`config.mk`:
```
export PLATFORM = asap7
export DESIGN_NAME = dmi_jtag_sequencer
export DESIGN_NICKNAME = d
export VERILOG_FILES = /design/src/rtl/dmi_jtag_sequencer.sv
export SDC_FILE = /design/constraint.sdc
export NUM_CORES = 1
export LEC_CHECK = 0
export BUFFER_PORTS_ARGS = -buffer_cell BUFx4_ASAP7_75t_R
export CAP_MARGIN = 5
export CORE_UTILIZATION = 52
export CORNER = BC
export CTS_CLUSTER_DIAMETER = 40
export CTS_CLUSTER_SIZE = 24
export DETAILED_ROUTE_END_ITERATION = 12
export PLACE_DENSITY = 0.92
export SYNTH_ARGS = -nofsm -noshare
export SYNTH_HDL_FRONTEND = slang
export SYNTH_SLANG_ARGS = --single-unit
```
`constraint.sdc`:
```
# times in ps, capacitances in fF
create_clock -name clk_i -period 440 [get_ports clk_i]
set_input_delay 44 -clock clk_i [delete_from_list [all_inputs] [get_ports clk_i]]
set_output_delay 44 -clock clk_i [all_outputs]
set_load 10 [all_outputs]
```
`src/rtl/dmi_jtag_sequencer.sv`:
```
// -----------------------------------------------------------------------------
// dm_pkg -- DMI request/response types shared by the JTAG DTM and the debug
// module side of the CDC FIFOs.
//
// dmi_jtag_sequencer -- TCK-domain sequencer that turns scanned DMI register
// updates into single request/response transactions towards the CDC FIFOs and
// keeps the sticky DMI status reported back on the next capture.
//
// Ports
//   clk_i, rst_i          TCK clock, asynchronous active-high reset
//   update_i              strobe: new DMI scan value (addr/data/op) present
//   update_addr_i/_data_i/_op_i  scanned fields (op: 0 NOP, 1 READ, 2 WRITE)
//   capture_i             strobe: DMI scan register is being captured
//   dmi_clear_i           clear the sticky status (dmireset)
//   dmi_hard_reset_i      abort the transaction and clear status (dmihardreset)
//   capture_addr_o/_data_o  address and data of the last transaction
//   capture_status_o      sticky status: 0 ok, 2 failed, 3 busy
//   dmi_req_o/_valid_o/_ready_i    request handshake to the CDC request FIFO
//   dmi_resp_i/_valid_i/_ready_o   response handshake from the CDC response FIFO
// -----------------------------------------------------------------------------
package dm_pkg;

  localparam logic [1:0] DTM_NOP   = 2'h0;
  localparam logic [1:0] DTM_READ  = 2'h1;
  localparam logic [1:0] DTM_WRITE = 2'h2;

  localparam logic [1:0] DMI_ERR_NONE   = 2'h0;
  localparam logic [1:0] DMI_ERR_FAILED = 2'h2;
  localparam logic [1:0] DMI_ERR_BUSY   = 2'h3;

  typedef struct packed {
    logic [6:0]  addr;
    logic [1:0]  op;
    logic [31:0] data;
  } dmi_req_t;

  typedef struct packed {
    logic [31:0] data;
    logic [1:0]  resp;
  } dmi_resp_t;

endpackage

module dmi_jtag_sequencer #(
  // Must match the width of dm_pkg::dmi_req_t.addr.
  parameter int unsigned AddrWidth = 7
) (
  input  logic                 clk_i,
  input  logic                 rst_i,

  input  logic                 update_i,
  input  logic [AddrWidth-1:0] update_addr_i,
  input  logic [31:0]          update_data_i,
  input  logic [1:0]           update_op_i,
  input  logic                 capture_i,
  input  logic                 dmi_clear_i,
  input  logic                 dmi_hard_reset_i,

  output logic [AddrWidth-1:0] capture_addr_o,
  output logic [31:0]          capture_data_o,
  output logic [1:0]           capture_status_o,

  output dm_pkg::dmi_req_t     dmi_req_o,
  output logic                 dmi_req_valid_o,
  input  logic                 dmi_req_ready_i,

  input  dm_pkg::dmi_resp_t    dmi_resp_i,
  input  logic                 dmi_resp_valid_i,
  output logic                 dmi_resp_ready_o
);

  typedef enum logic [2:0] {
    IDLE,
    REQ_READ,
    WAIT_READ,
    REQ_WRITE,
    WAIT_WRITE
  } state_e;

  state_e               state_q;
  logic [AddrWidth-1:0] addr_q;
  // Holds the write data while a write is outstanding, and the read data once
  // a read has completed; it feeds both the request and the capture port.
  logic [31:0]          data_q;
  logic [1:0]           op_q;
  logic [1:0]           error_q;
  logic                 req_valid_q;
  logic                 resp_ready_q;

  // ---------------------------------------------------------------------------
  // Event decode
  // ---------------------------------------------------------------------------
  logic in_idle;
  logic in_wait;
  logic no_error;
  logic busy_event;
  logic resp_hs;
  logic resp_fail;
  logic start_read;
  logic start_write;

  assign in_idle  = (state_q == IDLE);
  assign in_wait  = (state_q == WAIT_READ) || (state_q == WAIT_WRITE);
  assign no_error = (error_q == dm_pkg::DMI_ERR_NONE);

  // A scan access while a transaction is still in flight means the debugger
  // is going too fast; the in-flight transaction itself is left alone.
  assign busy_event = (update_i || capture_i) && !in_idle;

  assign resp_hs   = dmi_resp_valid_i && resp_ready_q;
  assign resp_fail = resp_hs && in_wait && (dmi_resp_i.resp != 2'b00);

  // Once the status is sticky-nonzero, new updates are dropped entirely.
  assign start_read  = update_i && in_idle && no_error && (update_op_i == dm_pkg::DTM_READ);
  assign start_write = update_i && in_idle && no_error && (update_op_i == dm_pkg::DTM_WRITE);

  // ---------------------------------------------------------------------------
  // Sequencer FSM with registered outputs
  // ---------------------------------------------------------------------------
  // NOTE: every register here, including the datapath, sits on the async reset
  // so the request bus and capture ports read all-zero the instant rst_i rises.
  always_ff @(posedge clk_i or posedge rst_i) begin
    if (rst_i) begin
      state_q      <= IDLE;
      addr_q       <= '0;
      data_q       <= '0;
      op_q         <= dm_pkg::DTM_NOP;
      error_q      <= dm_pkg::DMI_ERR_NONE;
      req_valid_q  <= 1'b0;
      resp_ready_q <= 1'b1;
    end else if (dmi_hard_reset_i) begin
      // Abort wins over everything, including a same-cycle update. The latched
      // address/data are kept so the capture port still shows the last access.
      state_q      <= IDLE;
      error_q      <= dm_pkg::DMI_ERR_NONE;
      req_valid_q  <= 1'b0;
      resp_ready_q <= 1'b1;
    end else begin
      // Sticky status: clear beats any simultaneous error; the first error
      // recorded is never overwritten. Busy outranks a same-cycle failed resp.
      // NOTE: non-blocking assignments keep every register sampling the values
      // from before this edge, independent of statement order.
      if (dmi_clear_i) begin
        error_q <= dm_pkg::DMI_ERR_NONE;
      end else if (no_error) begin
        if (busy_event) begin
          error_q <= dm_pkg::DMI_ERR_BUSY;
        end else if (resp_fail) begin
          error_q <= dm_pkg::DMI_ERR_FAILED;
        end
      end

      unique case (state_q)
        IDLE: begin
          // Responses arriving here are drained (resp_ready is 1) and dropped.
          if (start_read) begin
            addr_q       <= update_addr_i;
            data_q       <= '0;
            op_q         <= dm_pkg::DTM_READ;
            state_q      <= REQ_READ;
            req_valid_q  <= 1'b1;
            resp_ready_q <= 1'b0;
          end else if (start_write) begin
            addr_q       <= update_addr_i;
            data_q       <= update_data_i;
            op_q         <= dm_pkg::DTM_WRITE;
            state_q      <= REQ_WRITE;
            req_valid_q  <= 1'b1;
            resp_ready_q <= 1'b0;
          end
        end

        REQ_READ, REQ_WRITE: begin
          // Request fields come straight from the latched registers, so they
          // cannot move while the FIFO back-pressures.
          if (dmi_req_ready_i) begin
            state_q      <= (state_q == REQ_READ) ? WAIT_READ : WAIT_WRITE;
            req_valid_q  <= 1'b0;
            resp_ready_q <= 1'b1;
          end
        end

        WAIT_READ: begin
          if (dmi_resp_valid_i) begin
            data_q  <= dmi_resp_i.data;
            state_q <= IDLE;
          end
        end

        WAIT_WRITE: begin
          if (dmi_resp_valid_i) begin
            state_q <= IDLE;
          end
        end

        default: begin
          state_q      <= IDLE;
          req_valid_q  <= 1'b0;
          resp_ready_q <= 1'b1;
        end
      endcase
    end
  end

  // ---------------------------------------------------------------------------
  // Outputs
  // ---------------------------------------------------------------------------
  assign capture_addr_o   = addr_q;
  assign capture_data_o   = data_q;
  assign capture_status_o = error_q;

  assign dmi_req_o        = '{addr: addr_q, op: op_q, data: data_q};
  assign dmi_req_valid_o  = req_valid_q;
  assign dmi_resp_ready_o = resp_ready_q;

  // ---------------------------------------------------------------------------
  // Protocol properties
  // ---------------------------------------------------------------------------
  // Request and response handshakes are never open at the same time.
  a_valid_xor_ready: assert property (
    @(posedge clk_i) disable iff (rst_i) req_valid_q != resp_ready_q);

  // Valid tracks the request states exactly.
  a_valid_state: assert property (
    @(posedge clk_i) disable iff (rst_i)
    req_valid_q == ((state_q == REQ_READ) || (state_q == REQ_WRITE)));

  // A back-pressured request holds still unless aborted.
  a_req_stable: assert property (
    @(posedge clk_i) disable iff (rst_i)
    (req_valid_q && !dmi_req_ready_i && !dmi_hard_reset_i)
    |=> (req_valid_q && $stable(dmi_req_o)));

endmodule

```
==> results.yml, run 1 <==
place:
  dp_hpwl_um: 859
  place_congestion: 0.524
  port_buffers: 166
  dp.cells: 568
floorplan:
  die_h_um: 11.3
  initial_core_util_pct: 53.0
  num_io_pins: 167
  die_w_um: 11.3
  row_count: 34
  core_area_sq_um: 84.8
  dieArea_sq_um: 128
synth:
  syn_area_per_cell_sq_um: 0.127
  yosysWarnings: 1
  ys_types: 26
  syn_inst: 354
  syn-cell-area_sq_um: 45.0
  ys_ff_latch: 48
  synth-seq-area-share_pct: 40.5
global_routing:
  track_usage_pct: 10.7
  grt-ovfl-total: 0
  grt_pass1_vias: 3880
  grt_first_pass_wirelength_um: 1760
  grt_max_degree: 41
sta:
  min_period_ps: 307
  fin_skew_ps: 3.87
  finalMaxSlewViolations: 0
  worst_slew_pin_slew_ps: 175
  rsz0062_at_grt: "no"
  finalHoldViolations: 0
  min_period_over_period_pct: 69.8
  setup_viol: 0
  max_slew_margin_pct: 45.3
  clock.fmax_mhz: 3260
  setup_tns_ps: 0
drt:
  drc_errors: 0
  viasPerCell: 6.69
  first_iter_violations: 146
  ant_nets: 0
  wl_per_cell_um: 1.93
  vias: 3854
  drt-pass1-iter-count: 4
  wl_um: 1110
final_layout:
  final_layout_size_suffix_gt1_share_pct: 51.4
  layoutNonFillerInstCount: 576
  n_antenna_cell: 0
  final_core_util_pct: 72.6
  layout_common_cells: "BUFx4, OA21x2, INVx1, DFFASRHQNx1, TIEHIx1"
  syn2layout_area_growth_pct: 37.0
  nets: 590
  final_common_cell: "BUFx4"
worst_setup_path:
  path_class: "register to register"
  arrival_ps: 334
  r2r-end: "capture_data_o[20]$_DFFE_PP0P_"
  required_ps: 467
  r2r_slack_ps: 133
  end_kind: "register"
  timing.rr.start: "state_q[2]$_DFFE_PP0P_"
  startpoint_type: "register"
  reg2reg_depth: 4
  path_max_fanout: 33
  startpoint: "state_q[2]$_DFFE_PP0P_"
outcome:
  outcome: "finished clean"
clock_network:
  ctsResizeCount: 0
  clockBufferDepth: 2
  h-tree-depth: 2
  ctsRootBufferMaster: "BUFx2"
  cts_setup_buffers: 0
  cts_buffers: 5
  clkLatencyLatePin_ps: 41
  cts_tree: "done"
  clkTransAtPathRegs_ps: 31
  cts_sinks: 48
  cts_hold_repair.buffers: 0
worst_hold_path:
  hold_end: "capture_addr_o[6]$_DFFE_PP0P_"
  hold_path_class: "input port to register"
  whs_path_depth: 2
  min_from: "update_addr_i[6]"
pwr:
  power_density_nw_per_um2: 24200
  peakVddDrop_mv: 6.79
  power.static_leakage_nw: 32.6
job:
  drv_cap: 0
## sequential cells by signal (all words and copies together), names as in the netlist
signal	flops
op_q	2
dmi_resp_ready_o	1
capture_status_o	2
dmi_req_valid_o	1
capture_data_o	32
capture_addr_o	7
state_q	3
## where the power goes
part | switching (mW) | leakage (nW) | total [mW] | internal (mW)
sequential | 0.0290 | 5.75 | 0.296 | 0.267
clock | 0.0512 | 0.571 | 0.0885 | 0.0373
combinational | 0.702 | 26.3 | 1.10 | 0.403
## cell usage after synthesis, drive strengths merged
library cell	n	area (sq um)
NOR3	2	0.321
NAND2	12	1.17
BUF	69	5.32
AOI21	1	0.117
OAI21	2	0.233
DFFASRHQN	48	18.2
OR2	1	0.0875
AND4	4	0.408
INV	52	2.27
OR5	3	0.350
XOR2	2	0.321
NOR2	3	0.262
AOI211	1	0.175
NAND3	1	0.160
TIEHI	1	0.0437
AND3	4	0.350
OA22	1	0.146
OA211	2	0.233
AO21	36	3.15
OA21	75	7.65
AND2	1	0.0875
AO32	32	3.73
XNOR2	1	0.160
## critical path, stage by stage, from the launching register on
cell and delay [ps]:
DFFASRHQNx1 69, NAND3x1 22, AO21x1 76, NAND2x2 82, OA21x2 31
## worst max-delay path by stage
stage,to
global route,capture_data_o[19]$_DFFE_PP0P_
finish,capture_data_o[20]$_DFFE_PP0P_
CTS,capture_data_o[6]$_DFFE_PP0P_
floorplan,capture_data_o[0]$_DFFE_PP0P_
detailed placement,capture_data_o[16]$_DFFE_PP0P_
global placement,capture_data_o[16]$_DFFE_PP0P_
## kinds of logic after synthesis
family | after synthesis | synth area share [%]
buffers and inverters | 121 | 16.9
AND/OR/NAND/NOR | 31 | 7.10
XOR/XNOR | 3 | 1.07
flip-flops | 48 | 40.5
AO/OA/AOI/OAI | 150 | 34.3
other | 1 | 0.0973
## layer usage
layer / routed length [um] / track usage [%] / vias to the layer above / part of all wire, %
M1: - / - / 1439 / -
M2: 334 / 21.7 / 1935 / 30
M3: 523 / 21.6 / 388 / 47
M4: 172 / 4.65 / 92 / 15
M5: 82 / 4.62 / 0 / 7.4
M6: 0 / 0 / 0 / 0
M7: 0 / 0 / - / 0
## metrics by stage
step / total power, mW / hold slack, ps / area, sq um / worst slack (ps)
5_1_grt: 1.52 / 16.4 / 61.6 / 123
2_1_floorplan: 1.18 / 37.0 / 47.0 / 255
6_report: 1.49 / 19.8 / 61.6 / 133
4_1_cts: 1.49 / 19.1 / 61.6 / 130
3_5_place_dp: 1.41 / 38.8 / 60.8 / 135
3_3_place_gp: 1.40 / 38.2 / 60.8 / 141
## area by class of cell
cell class	instances	area [sq um]
multi-input cells	184	19.1
flip-flops and latches	48	18.2
tie cells	48	2.10
fillers	440	23.2
clock inverters	1	0.0729
repair buffers	168	17.1
clock buffers	7	0.714
well taps	68	1.98
inverters	52	2.27
(Power assumes the default switching activity.)
==> run 2, diff against run 1 <==
CORE_UTILIZATION = 49   (was 52)
PLACE_DENSITY = 0.88   (was 0.92)
clock period = 298 ps   (was 440 ps; I/O delays follow)
==> run 2 against run 1 <==
Power increased by 46%. Fmax increased by 26%. Non-clock buffer count increased by 7. Final cell count increased by 1.0%. Global-route usage decreased by 0.21 points. Clock power increased by 6.9%. Largest cell class unchanged. Clock skew decreased by 0.11 ps.
==> results.yml, run 2 (synthesis results as in run 1) <==
worst_setup_path:
  path_max_fanout: 32
  startpoint_type: "register"
  startpoint: "state_q[1]$_DFFE_PP0P_"
  arrival_ps: 271
  end_kind: "register"
  timing.rr.start: "state_q[1]$_DFFE_PP0P_"
  path_class: "register to register"
  required_ps: 326
global_routing:
  grt-ovfl-total: 0
  grt_max_degree: 34
  grt_pass1_vias: 3814
  grt_first_pass_wirelength_um: 1860
  track_usage_pct: 10.5
drt:
  first_iter_violations: 123
  route.m3.wl_um: 517
  vias: 3982
  ant_nets: 0
  dr_wl_m4_um: 170
  m2_length_um: 404
  drc_errors: 0
  wl_um: 1160
  drt-pass1-iter-count: 4
  viasPerCell: 6.84
  wl_per_cell_um: 1.99
floorplan:
  num_io_pins: 167
  die_h_um: 11.6
  die_w_um: 11.6
  row_count: 35
  core_area_sq_um: 89.8
  dieArea_sq_um: 134
  initial_core_util_pct: 50.0
sta:
  setup_tns_ps: 0
  rsz0062_at_grt: "no"
  finalHoldViolations: 0
  max_slew_margin_pct: 61.4
  hold_ws_ps: 6.51
  finalMaxSlewViolations: 0
  clock.fmax_mhz: 4110
  min_period_ps: 243
  min_period_over_period_pct: 81.7
  fin_skew_ps: 3.76
  timing.final.ws_setup_ps: 54.6
  worst_slew_pin_slew_ps: 124
  setup_viol: 0
worst_hold_path:
  hold_path_class: "input port to register"
  min_from: "update_addr_i[2]"
outcome:
  outcome: "finished clean"
clock_network:
  cts_sinks: 48
  clkLatencyLatePin_ps: 40
  ctsResizeCount: 0
  clkTransAtPathRegs_ps: 29
  clockBufferDepth: 2
  h-tree-depth: 2
  ctsRootBufferMaster: "BUFx2"
  cts_hold_repair.buffers: 0
  cts_buffers: 5
  cts_tree: "done"
  cts_setup_buffers: 0
place:
  port_buffers: 166
  place_area_sq_um: 61.5
  dp_hpwl_um: 881
  place_congestion: 0.549
  dp.cells: 577
  dp_slack_ps: 61.8
pwr:
  power.static_leakage_nw: 32.9
  power_mw: 2.17
  clkPwrFrac_pct: 4.4
  peakVddDrop_mv: 11.7
  seqPwrFrac_pct: 20.2
  swShare_pct: 53.1
  power_density_nw_per_um2: 35100
  p_int_mw: 1.02
  p_switching_mw: 1.15
  combPwrFrac_pct: 75.4
final_layout:
  layoutNonFillerInstCount: 582
  layout_common_cells: "BUFx4, OA21x2, INVx1, DFFASRHQNx1, TIEHIx1"
  largest_register_ffs: 32
  final_common_cell: "BUFx4"
  final_core_util_pct: 68.9
  n_antenna_cell: 0
  nets: 597
  final_layout_size_suffix_gt1_share_pct: 51.8
  filler_cell_count: 480
  design_area_sq_um: 61.9
  syn2layout_area_growth_pct: 37.7
job:
  drv_cap: 0
run 2: cell count changes in the layout (fill, tap and decap cells not counted), sizes merged:
cell / previous run / this run
INV: 53 / 52
BUF: 175 / 180
run 2: final timing paths:
check,end,slack [ps],cells after the start
max,capture_data_o[28]$_DFFE_PP0P_,55,5
min,capture_addr_o[2]$_DFFE_PP0P_,7,2
max reg2reg,capture_data_o[28]$_DFFE_PP0P_,55,5
min reg2reg,dmi_req_valid_o$_DFFE_PP0P_,39,1
max in group asynchronous,dmi_resp_ready_o$_DFFE_PP1P_,244,3
min in group asynchronous,capture_data_o[25]$_DFFE_PP0P_,13,3
run 2: layer usage:
| layer | share of wire [%] | vias to the layer above | GRT usage (%) |
|---|---|---|---|
| M1 | - | 1450 | - |
| M7 | 0 | - | 0 |
| M3 | 45 | 403 | 19.7 |
| M5 | 5.6 | 2 | 3.39 |
| M2 | 35 | 2040 | 24.3 |
| M4 | 15 | 87 | 4.31 |
| M6 | 0 | 0 | 0 |
run 2: layout make-up:
| class | count | area [sq um] | share of cell area, % |
|---|---|---|---|
| Tap cell | 70 | 2.04 | 3.30 |
| Clock buffer | 5 | 0.365 | 0.589 |
| Timing Repair Buffer | 175 | 17.8 | 28.7 |
| Sequential cell | 48 | 18.2 | 29.4 |
| Inverter | 52 | 2.27 | 3.68 |
| Multi-Input combinational cell | 184 | 19.1 | 30.9 |
| Tie cell | 48 | 2.10 | 3.39 |
run 2: worst max-delay path: stages (launching register included):
cell	delay, ps
DFFASRHQNx1	70
BUFx3	43
INVx1	42
BUFx6f	28
AO32x1	23
OA21x2	16
run 2: power by group through the flow:
| stage | combinational [mW] | sequential [mW] | clock, mW |
|---|---|---|---|
| 2_1_floorplan | 1.31 | 0.440 | 0 |
| 4_1_cts | 1.64 | 0.439 | 0.0943 |
| 3_3_place_gp | 1.63 | 0.446 | 0 |
| 3_5_place_dp | 1.64 | 0.447 | 0 |
| 5_1_grt | 1.68 | 0.444 | 0.100 |
| 6_report | 1.64 | 0.438 | 0.0946 |
==> run 3, diff against run 2 <==
clock period = 230 ps   (was 298 ps; I/O delays follow)
==> run 3 against run 2 <==
Final cell count rose by 2.4%. Die area did not move. Power rose by 34%. Sequential power rose by 30%. Clock skew rose by 0.50 ps. Via count rose by 2.1%.
==> results.yml, run 3 (synthesis results as in run 1) <==
outcome:
  outcome: "finished clean"
place:
  place_congestion: 0.539
  dp.cells: 581
  dp_hpwl_um: 897
  port_buffers: 166
sta:
  hold_ws_ps: 2.85
  max_slew_margin_pct: 55.6
  rsz0062_at_grt: "no"
  fin_skew_ps: 4.25
  setup_tns_ps: 0
  setup_viol: 0
  finalHoldViolations: 0
  worst_slew_pin_slew_ps: 142
  clock.fmax_mhz: 4570
  min_period_over_period_pct: 95.2
  min_period_ps: 219
  finalMaxSlewViolations: 0
final_layout:
  largest_register_ffs: 32
  syn2layout_area_growth_pct: 40.9
  layoutNonFillerInstCount: 596
  nets: 608
  final_layout_size_suffix_gt1_share_pct: 53.0
  final_core_util_pct: 70.5
  filler_cell_count: 455
  final_common_cell: "BUFx4"
  layout_common_cells: "BUFx4, OA21x2, INVx1, DFFASRHQNx1, TIEHIx1"
  n_antenna_cell: 0
worst_setup_path:
  arrival_ps: 247
  crit_path_top_delay_cell: "DFFASRHQNx1"
  path_class: "register to register"
  critPathBufInv: 0
  slowest_delay_ps: 71
  required_ps: 258
  timing.rr.start: "state_q[2]$_DFFE_PP0P_"
  startpoint_type: "register"
  startpoint: "state_q[2]$_DFFE_PP0P_"
  end_kind: "register"
  crit_family: "flip-flops"
  path_max_fanout: 32
  path_cells: "AND2x2 -> OA211x2 -> NAND2x2 -> OA21x2"
clock_network:
  cts_sinks: 48
  clkTransAtPathRegs_ps: 31
  h-tree-depth: 2
  cts_setup_buffers: 0
  ctsRootBufferMaster: "BUFx2"
  clockBufferDepth: 2
  cts_buffers: 5
  ctsResizeCount: 0
  clkLatencyLatePin_ps: 41
  cts_tree: "done"
drt:
  ant_nets: 0
  dr_wl_m4_um: 165
  vias: 4064
  wl_per_cell_um: 2.00
  drt-pass1-iter-count: 4
  viasPerCell: 6.82
  route.m3.wl_um: 566
  first_iter_violations: 115
  m2_length_um: 397
  wl_um: 1190
  drc_errors: 0
pwr:
  peakVddDrop_mv: 15.2
  power_density_nw_per_um2: 46000
  power.static_leakage_nw: 34.2
floorplan:
  row_count: 35
  dieArea_sq_um: 134
  initial_core_util_pct: 50.0
  die_w_um: 11.6
  core_area_sq_um: 89.8
  die_h_um: 11.6
  num_io_pins: 167
global_routing:
  grt_pass1_vias: 3903
  grt_max_degree: 49
  track_usage_pct: 10.7
  grt_first_pass_wirelength_um: 1900
  grt-ovfl-total: 0
job:
  drv_cap: 0
worst_hold_path:
  min_from: "dmi_clear_i"
  hold_path_class: "input port to register"
run 3: cell count changes in the layout (fill, tap and decap cells not counted), sizes merged:
cell / change
BUF: +14
run 3: where the power goes:
group          total [mW]  leakage [nW]  internal [mW]  switching, mW
logic                2.13          27.6          0.786           1.35
registers           0.571          5.75          0.510         0.0606
clock network       0.209         0.826          0.108          0.100
run 3: final cells by class:
class	instances	area (sq um)	area share, %
tap	70	2.04	3.22
sequential	48	18.2	28.7
tie	48	2.10	3.32
timing repair buffer	186	18.6	29.4
multi-input combinational	184	19.1	30.2
clock buffer	8	1.01	1.59
inverter	52	2.27	3.59
run 3: what timing repair did:
| action | CTS | global route |
|---|---|---|
| hold buffers | 7 | 0 |
| hold endpoints to repair | 7 | 0 |
| setup endpoints to repair | 0 | 0 |
run 3: worst paths after layout:
kind	end	slack, ps	depth (start not counted)
setup / recovery	capture_data_o[22]$_DFFE_PP0P_	11	4
hold / removal	capture_status_o[0]$_DFFE_PP0P_	3	3
setup reg to reg	capture_data_o[22]$_DFFE_PP0P_	11	4
hold reg to reg	dmi_req_valid_o$_DFFE_PP0P_	40	1
max in group asynchronous	dmi_resp_ready_o$_DFFE_PP1P_	170	3
min in group asynchronous	capture_addr_o[3]$_DFFE_PP0P_	7	3
run 3: stage by stage:
stage / area [sq um] / power, mW / setup WS [ps]
floorplan: 47.0 / 2.27 / 45.3
finish: 63.3 / 2.91 / 11.0
global placement: 61.8 / 2.69 / 26.5
CTS: 63.3 / 2.92 / 17.0
detailed placement: 61.8 / 2.72 / 20.5
global route: 63.3 / 2.98 / 7.89
run 3: metal layers:
metal  vias to the layer above  global-route usage, %  share of wire [%]
M7                           -                      0                  0
M6                           0                      0                  0
M5                           0                   3.39                5.3
M4                          83                   3.92                 14
M3                         398                   21.1                 47
M2                        2108                   24.4                 33
M1                        1475                      -                  -
run 3: worst register-to-register path: stages (launching register included):
cell         delay, ps
DFFASRHQNx1         71
AND2x2              29
OA211x2             30
NAND2x2             38
OA21x2              39
